===== src/rtl/gate_truth_table_sweeper.sv =====
// Self-sequencing gate exerciser: sweeps every N-bit vector, holds each for
// HOLD cycles, evaluates the selected gate and accumulates the truth table.
module gate_truth_table_sweeper #(
  parameter int N    = 2,
  parameter int HOLD = 10
) (
  input  logic                clk,
  input  logic                rst,
  input  logic                start,
  input  logic [2:0]          mode,
  output logic [N-1:0]        a,
  output logic                y,
  output logic                valid,
  output logic [(1<<N)-1:0]   truth_table,
  output logic                busy,
  output logic                done
);

  localparam int TT_W  = 1 << N;
  localparam int CNT_W = $clog2(HOLD + 1);
  localparam logic [CNT_W-1:0] CNT_LAST = CNT_W'(HOLD - 1);
  localparam logic [N-1:0]     VEC_LAST = N'(TT_W - 1);

  typedef enum logic {IDLE, RUN} state_t;

  state_t           state_q, state_d;
  logic [2:0]       mode_q;
  logic [N-1:0]     vec;
  logic [CNT_W-1:0] cnt;
  logic             last_cnt, last_vec, accept, gate_bit;

  function automatic logic gate_eval(input logic [2:0] m, input logic [N-1:0] v);
    case (m)
      3'd0:    gate_eval = &v;
      3'd1:    gate_eval = |v;
      3'd2:    gate_eval = ~&v;
      3'd3:    gate_eval = ~|v;
      3'd4:    gate_eval = ^v;
      3'd5:    gate_eval = ~^v;
      3'd6:    gate_eval = v[0];
      default: gate_eval = ~v[0];
    endcase
  endfunction

  assign last_cnt = (cnt == CNT_LAST);
  assign last_vec = (vec == VEC_LAST);
  assign gate_bit = gate_eval(mode_q, vec);
  assign a        = vec;

  always_ff @(posedge clk) begin
    if (rst) state_q <= IDLE;
    else     state_q <= state_d;
  end

  always_comb begin
    state_d = state_q;
    case (state_q)
      IDLE:    if (start) state_d = RUN;
      RUN:     if (last_cnt && last_vec) state_d = IDLE;
      default: state_d = IDLE;
    endcase
  end

  always_comb begin
    busy   = (state_q == RUN);
    accept = (state_q == IDLE) && start;
  end

  // Sweep datapath: evaluation happens on the final cycle of each hold window
  always_ff @(posedge clk) begin
    if (rst) begin
      mode_q      <= '0;
      vec         <= '0;
      cnt         <= '0;
      y           <= 1'b0;
      valid       <= 1'b0;
      truth_table <= '0;
      done        <= 1'b0;
    end else begin
      valid <= 1'b0;
      if (accept) begin
        mode_q      <= mode;
        vec         <= '0;
        cnt         <= '0;
        truth_table <= '0;
        done        <= 1'b0;
      end else if (state_q == RUN) begin
        if (last_cnt) begin
          y                <= gate_bit;
          truth_table[vec] <= gate_bit;
          valid            <= 1'b1;
          cnt              <= '0;
          if (last_vec) done <= 1'b1;
          else          vec  <= vec + 1'b1;
        end else begin
          cnt <= cnt + 1'b1;
        end
      end
    end
  end

endmodule


===== config.mk =====
export PLATFORM = asap7
export DESIGN_NAME = gate_truth_table_sweeper
export DESIGN_NICKNAME = d
export VERILOG_FILES = /design/src/rtl/gate_truth_table_sweeper.sv
export SDC_FILE = /design/constraint.sdc
export NUM_CORES = 1
export LEC_CHECK = 0
export ABC_AREA = 0
export BUFFER_PORTS_ARGS = -buffer_cell BUFx3_ASAP7_75t_R
export CORE_MARGIN = 1.2
export CORE_UTILIZATION = 53
export CORNER = TC
export DETAILED_ROUTE_END_ITERATION = 10
export HOLD_SLACK_MARGIN = 8.0
export PLACE_DENSITY = 0.81
export SETUP_SLACK_MARGIN = 30.0
export SYNTH_ARGS = -nofsm -noshare
export SYNTH_HDL_FRONTEND = slang
export SYNTH_SLANG_ARGS = --single-unit

===== constraint.sdc =====
# times in ps, capacitances in fF
create_clock -name clk -period 535 [get_ports clk]
set_clock_uncertainty 10 [all_clocks]
set_input_delay 160.5 -clock clk [delete_from_list [all_inputs] [get_ports clk]]
set_output_delay 160.5 -clock clk [all_outputs]
set_load 2 [all_outputs]

==> results of run 1 <==
cells in the mapped netlist, drive strengths merged (3+ instances only):
library cell / n
NOR2: 9
NAND2: 6
OA211: 5
AND4: 3
INV: 14
AND3: 3
BUF: 5
DFFHQN: 17
OR3: 5
AO32: 5
through the flow:
| stage | cell area [um2] | setup slack, ps |
|---|---|---|
| after CTS | 14.3 | 169 |
| after detailed placement | 13.9 | 202 |
| final | 14.3 | 169 |
| after floorplan | 12.1 | 229 |
| after global placement | 13.9 | 203 |
| after global routing | 14.3 | 161 |
critical path, cell delays in order (launching register included):
cell,delay (ps)
DFFHQNx1,89
INVx1,32
BUFx3,28
power breakdown:
| group | total (mW) | leakage (nW) | internal, mW | switching [mW] |
|---|---|---|---|---|
| Clock | 0.0259 | 0.512 | 0.0136 | 0.0123 |
| Combinational | 0.00726 | 8.24 | 0.00345 | 0.00379 |
| Sequential | 0.0398 | 3.76 | 0.0384 | 0.00145 |
final cells by class:
type	instances	area (um2)	share of cell area (%)
inverter	14	0.627	4.39
clock buffer	4	0.423	2.96
timing repair buffer	15	1.31	9.18
sequential	17	4.96	34.7
tap	34	0.991	6.94
multi-input combinational	56	5.98	41.8
final timing paths:
kind | startpoint | end | slack (ps) | cells past startpoint
worst max-delay path | a[1] | a[1] | 169 | 2
worst max register to register | a[0] | y | 277 | 4
worst min register to register | done | done | 43 | 1
worst min-delay path | done | done | 43 | 1
sequential cells by signal (all words and copies together) (netlist names):
name	cells
mode_q	3
truth_table	4
done	1
cnt	4
busy	1
valid	1
a	2
y	1
routing by layer:
metal	vias up	routed length [um]	track usage, %
M1	342	-	-
M2	426	71	9.35
M3	46	99	11.6
M4	14	18	1.98
M5	0	9	2.63
M6	0	0	0
M7	-	0	0
logic make-up after synthesis:
kind of cell / share of synthesized area (%)
AO/OA/AOI/OAI: 15.3
XOR/XNOR: 5.43
adder cells (fa/ha/maj): 1.09
buffers and inverters: 9.53
flip-flops: 41.0
AND/OR/NAND/NOR: 27.6
==> metrics, run 1 <==
post-route insts no fill 140; synth top area cells DFFHQNx1 41%, NOR2x1 6.5%, AO32x1 4.8%; Synth cell types 28; CTS Hold Buffers Added 0; fin crit period 366 ps; Ports 16; CTS tree built; leakage 12.5 nW; Core Util, Final 66.3%; DP Wirelength 149 um; setup bufs post-CTS 0; gpl congestion 0.454; largest net degree at the start of global routing 11; ys async rst share 0%; worst slew pin tran 101 ps; WP data required 365 ps; Setup-failing EPs final 0; hold slack 43.5 ps; die width 7.18 um; Vias 828; pwr dens 5110 mW/mm2; Final Hold Viols 0; DR pass1 iterations 4; Synth Warn # 1; WL final 198 um; vias in the first global route 872; outcome complete, no violations; Buffers on Ports 15; total power 0.0730 mW; CTS max path bufs 2; CP Launch Type register; Initial Util 56.1%; chip height 7.18 um; flops & latches, synth 17; vias per cell 5.91; CTS resizes 0; diode count 0; Final period util 68.4%; clock root cell BUFx2; # fillers 116; top-area cell type share of the netlist area 41.0%; max-cap violations 0; core area 21.6 um2; synthesized cell area 12.1 um2; Layout Area Growth over Synthesis 18.2%; number of DRC markers in iteration 0 12; ys flop type DFFHQNx1; gate count after technology mapping 92; crit path max fanout 9; worst-skew pair later-pin latency 45 ps; RSZ-0062 raised after global routing false; Site Rows 17; max frequency 2730 MHz; Final ANT Viol Nets 0; Remaining Overflow, GRT 0; nets@finish 113; leading cell type in the layout, fill and taps excluded DFFHQNx1; drc violations 0; CP Class register to primary output; Crit. End Element primary output; max-slew violation count 0; leading area contributor after synthesis DFFHQNx1; most frequent cells in the layout 17 x DFFHQNx1, 15 x BUFx3, 13 x INVx1, 9 x NOR2x1, 6 x NAND2x1; area of the die 51.5 um2; H-Tree Depth 1; global-route wire length before repair 349 um; total placed cells including tap cells 136; max_slew headroom 68.3%; post-DR wirelength/cell 1.41 um; arrival time worst endpoint 195 ps; Mapped Nets 98; gr usage total 5.27%; fraction of layout cells with a size suffix above 1 31.1%; clk slew on worst S/H paths 31 ps; Syn Area/Cell 0.131 um2; TNS Setup 0 ps; Num Clock Sinks 17; CTS buffer count 3; Hold WC Path Type register to register; VDD IR max 1.92 mV; sequential share of the synthesized area 41.0%
Note: power is estimated with default switching activity, not from simulation.
==> inputs of run 2 (changes only) <==
--- a/config.mk
+++ b/config.mk
@@ -5,7 +5,7 @@
 export SDC_FILE = /design/constraint.sdc
 export NUM_CORES = 1
 export LEC_CHECK = 0
-export ABC_AREA = 0
+export ABC_AREA = 1
 export BUFFER_PORTS_ARGS = -buffer_cell BUFx3_ASAP7_75t_R
 export CORE_MARGIN = 1.2
 export CORE_UTILIZATION = 53
==> constraint.sdc (replaced) <==
# times in ps, capacitances in fF
create_clock -name clk -period 365 [get_ports clk]
set_clock_uncertainty 10 [all_clocks]
set_input_delay 109.5 -clock clk [delete_from_list [all_inputs] [get_ports clk]]
set_output_delay 109.5 -clock clk [all_outputs]
set_load 2 [all_outputs]
==> run 2 against run 1 <==
  * Utilization up 1.6 points
  * Hold slack better by 13 ps
  * Via count down 4.2%
==> metrics, run 2 <==
outcome complete, no violations; biggest regs cnt x4, truth_table x4, mode_q x3; WP data required 246 ps; post-DR wirelength/cell 1.22 um; synth top area cells DFFHQNx1 39%, AOI21x1 8.3%, INVx1 7.0%; clk slew on worst S/H paths 32 ps; Num Clock Sinks 17; max-slew violation count 0; Vias 793; nets@finish 123; post-route insts no fill 150; Synth Warn # 1; sequential share of the synthesized area 39.4%; diode count 0; DR pass1 iterations 3; top post-synthesis cells by count 20 x INVx1, 17 x DFFHQNx1, 9 x AOI21x1; Remaining Overflow, GRT 0; CTS buffer count 3; worst slew pin tran 101 ps; Ports 16; Site Rows 17; fraction of layout cells with a size suffix above 1 33.6%; M4 routed WL 18 um; CTS max path bufs 2; Synth cell types 22; chip height 7.27 um; total power 0.107 mW; # fillers 125; pwr dens 7130 mW/mm2; arrival time worst endpoint 186 ps; vias in the first global route 831; gpl congestion 0.477; Initial Util 57.0%; WL M3 89 um; hold slack 56.1 ps; synthesized cell area 12.6 um2; most frequent cell after synthesis INVx1; Final Hold Viols 0; RSZ-0062 raised after global routing false; gr usage total 5.01%; leading cell type in the layout, fill and taps excluded INVx1; Buffers on Ports 15; cells along the critical path INVx2 -> BUFx3; TNS Setup 0 ps; Crit path largest cell delay 89 ps; Crit. End Element primary output; Hold WC Path Type register to register; Top delay family on crit path flip-flops; largest net degree at the start of global routing 12; gate count after technology mapping 100; slowest CP cell DFFHQNx1; CTS tree built; vias per cell 5.29; ys async rst share 0%; max frequency 3280 MHz; top-area cell type share of the netlist area 39.4%; max-cap violations 0; FF/Latch Area 4.96 um2; most frequent cells in the layout 20 x INVx1, 17 x DFFHQNx1, 15 x BUFx3, 9 x AOI21x1; Layout Area Growth over Synthesis 18.9%; core area 22.1 um2; CTS Hold Buffers Added 0; Setup-failing EPs final 0; Syn Area/Cell 0.126 um2; setup bufs post-CTS 0; clock root cell BUFx2; area of the die 52.9 um2; flops & latches, synth 17; leading area contributor after synthesis DFFHQNx1; leakage 13.6 nW; global-route wire length before repair 332 um; max_slew headroom 68.3%; DP Wirelength 156 um; total placed cells including tap cells 146; VDD IR max 3.06 mV; detailed-routing wirelength on M2 70 um; drc violations 0; Final ANT Viol Nets 0; H-Tree Depth 1; multi-input logic area 6.21 um2; Final period util 83.6%; ys flop type DFFHQNx1; Mapped Nets 106; CP bufs+invs 2; CP Class register to primary output; Core Util, Final 67.8%; CP Launch Type register; CTS resizes 0; number of DRC markers in iteration 0 16; WL final 183 um; die width 7.27 um; worst-skew pair later-pin latency 45 ps; fin crit period 305 ps; crit path max fanout 7
run 2: worst register-to-register path, stage by stage (launching register included):
cell,delay [ps]
DFFHQNx1,74
AND2x2,39
NOR2x1,50
OAI21x1,28
AOI21x1,16
run 2: area by class of cell:
type	count	area share, %
Clock buffer	4	2.83
Inverter	23	7.12
Multi-Input combinational cell	57	41.5
Sequential cell	17	33.1
Tap cell	34	6.63
Timing Repair Buffer	15	8.77
run 2: per-layer routing:
metal / track usage [%] / vias to the layer above / share of wire, %
M7: 0 / - / 0
M6: 0 / 0 / 0
M5: 2.00 / 0 / 2.7
M4: 2.27 / 9 / 9.8
M3: 10.4 / 30 / 49
M2: 9.74 / 415 / 38
M1: - / 339 / -
run 2: final timing paths:
path         start             end  slack [ps]  depth (start not counted)
max           a[0]            a[0]          60                          2
min              y               y          56                          2
max reg2reg   busy  truth_table[2]         134                          4
min reg2reg      y               y          56                          2
run 2: through the flow:
stage          instance area (um2)  setup slack [ps]
2_1_floorplan                 12.6               128
3_5_place_dp                  14.5              90.5
5_1_grt                       15.0              52.1
6_report                      15.0              59.9
4_1_cts                       15.0              58.5
3_3_place_gp                  14.5              91.5
run 2: where the power goes:
part           total (mW)  switching [mW]  internal (mW)
logic              0.0110         0.00618        0.00478
clock network      0.0381          0.0181         0.0199
registers          0.0576         0.00146         0.0562
total               0.107          0.0258         0.0809
run 2: kinds of logic after synthesis:
group | Yosys count | share of synthesized area, %
compound gates | 26 | 23.2
simple gates | 29 | 23.5
flops | 17 | 39.4
buf+inv | 26 | 11.2
xor+xnor | 2 | 2.67
==> inputs of run 3 (changes only) <==
--- a/config.mk
+++ b/config.mk
@@ -5,14 +5,15 @@
 export SDC_FILE = /design/constraint.sdc
 export NUM_CORES = 1
 export LEC_CHECK = 0
-export ABC_AREA = 1
+export ABC_AREA = 0
 export BUFFER_PORTS_ARGS = -buffer_cell BUFx3_ASAP7_75t_R
+export CORE_ASPECT_RATIO = 1.5
 export CORE_MARGIN = 1.2
-export CORE_UTILIZATION = 53
+export CORE_UTILIZATION = 49
 export CORNER = TC
 export DETAILED_ROUTE_END_ITERATION = 10
 export HOLD_SLACK_MARGIN = 8.0
-export PLACE_DENSITY = 0.81
+export PLACE_DENSITY = 0.79
 export SETUP_SLACK_MARGIN = 30.0
 export SYNTH_ARGS = -nofsm -noshare
 export SYNTH_HDL_FRONTEND = slang
==> constraint.sdc (replaced) <==
# times in ps, capacitances in fF
create_clock -name clk -period 255 [get_ports clk]
set_clock_uncertainty 10 [all_clocks]
set_input_delay 76.5 -clock clk [delete_from_list [all_inputs] [get_ports clk]]
set_output_delay 76.5 -clock clk [all_outputs]
set_load 2 [all_outputs]
==> run 3 against run 2 <==
  * Total power is 46% higher
  * Global-route usage is 0.49 points higher
  * Final area is 9.6% higher
  * Non-clock buffer count is 17 higher
  * Register-to-register slack worse by 120 ps
  * First-iteration DRC count is 13% lower
  * Hold slack worse by 12 ps
  * Wire length is 25% higher
  * Critical path depth is 1 higher
==> metrics, run 3 (synthesis results as in run 1) <==
CP Launch Type register; total power 0.156 mW; CP Class register to primary output; Final Hold Viols 0; worst slew pin tran 101 ps; H-Tree Depth 1; nets@finish 130; CTS tree built; max-cap violations 0; leading cell type in the layout, fill and taps excluded BUFx3; Final ANT Viol Nets 0; largest net degree at the start of global routing 11; # fillers 117; CTS buffer count 3; clk slew on worst S/H paths 32 ps; clock root cell BUFx2; fraction of layout cells with a size suffix above 1 44.7%; vias per cell 5.67; max frequency 4160 MHz; global-route wire length before repair 385 um; Vias 936; TNS Setup 0 ps; final worst slack 14.8 ps; max-slew violation count 0; Buffers on Ports 15; pwr dens 9530 mW/mm2; Site Rows 21; biggest regs cnt x4, truth_table x4, mode_q x3; outcome complete, no violations; crit path max fanout 2; chip height 8.48 um; worst-skew pair later-pin latency 45 ps; gpl congestion 0.454; WL M3 121 um; Final period util 94.2%; CTS max path bufs 2; WP data required 169 ps; core area 22.7 um2; Setup-failing EPs final 0; die width 6.46 um; Num Clock Sinks 17; hold slack 43.8 ps; diode count 0; number of DRC markers in iteration 0 14; leakage 16.9 nW; DR pass1 iterations 3; Crit. End Element primary output; area of the die 54.8 um2; fin crit period 240 ps; Initial Util 53.3%; VDD IR max 3.49 mV; FF/Latch Area 4.99 um2; multi-input logic area 5.99 um2; RSZ-0062 raised after global routing true; Remaining Overflow, GRT 0; arrival time worst endpoint 154 ps; Ports 16; worst slack at placement 17.2 ps; vias in the first global route 886; gr usage total 5.50%; detailed-routing wirelength on M2 83 um; most frequent cells in the layout 27 x BUFx3, 15 x DFFHQNx1, 11 x INVx1, 9 x NOR2x1, 6 x NAND2x1; WL final 229 um; post-DR wirelength/cell 1.39 um; max_slew headroom 68.3%; DP Wirelength 164 um; Hold WC Path Type primary input to register; M4 routed WL 16 um; Layout Area Growth over Synthesis 35.6%; drc violations 0
## run 3: per-stage QoR
step	cell area [um2]	utilization (%)	instances
finish	16.4	72.3	165
CTS	16.2	71.3	163
global route	16.4	72.3	165
global placement	14.4	63.8	148
detailed placement	14.4	63.8	148
floorplan	12.1	-	92
## run 3: worst paths after layout
kind              start        endpoint  slack (ps)  depth (start not counted)
setup / recovery   busy            busy          15                          3
hold / removal      rst               y          44                          3
setup reg to reg   a[0]  truth_table[3]          19                          5
hold reg to reg    done            done          55                          2
## run 3: layout make-up
cell class                 count  share of cell area, %
clock buffer                   4                   2.58
inverter                      14                   4.09
multi-input combinational     56                   36.6
sequential                    17                   30.4
tap                           42                   7.47
timing repair buffer          32                   18.9
## run 3: metal layers
metal | global-route usage [%] | up-vias | part of all wire, %
M7 | 0 | - | 0
M6 | 0 | 0 | 0
M5 | 2.25 | 0 | 3.5
M4 | 1.68 | 10 | 7.0
M3 | 12.1 | 46 | 53
M2 | 10.6 | 504 | 36
M1 | - | 376 | -
## run 3: timing repair
action / 4_1_cts / 5_1_grt
setup buffers: 11 / 2
pin swaps: 5 / 3
cloned: 0 / 0
resized for setup: 12 / 1
endpoints found under the setup margin: 15 / 17
hold buffers: 0 / 0
## run 3: critical path, stage by stage, from the launching register on
cell	delay (ps)
DFFHQNx1	58
BUFx3	24
INVx2	9
BUFx6f	16
## run 3: power breakdown
group / internal (mW) / total, mW / switching [mW]
registers: 0.0805 / 0.0833 / 0.00278
clock network: 0.0285 / 0.0547 / 0.0261
logic: 0.00911 / 0.0182 / 0.00906
total: 0.118 / 0.156 / 0.0380
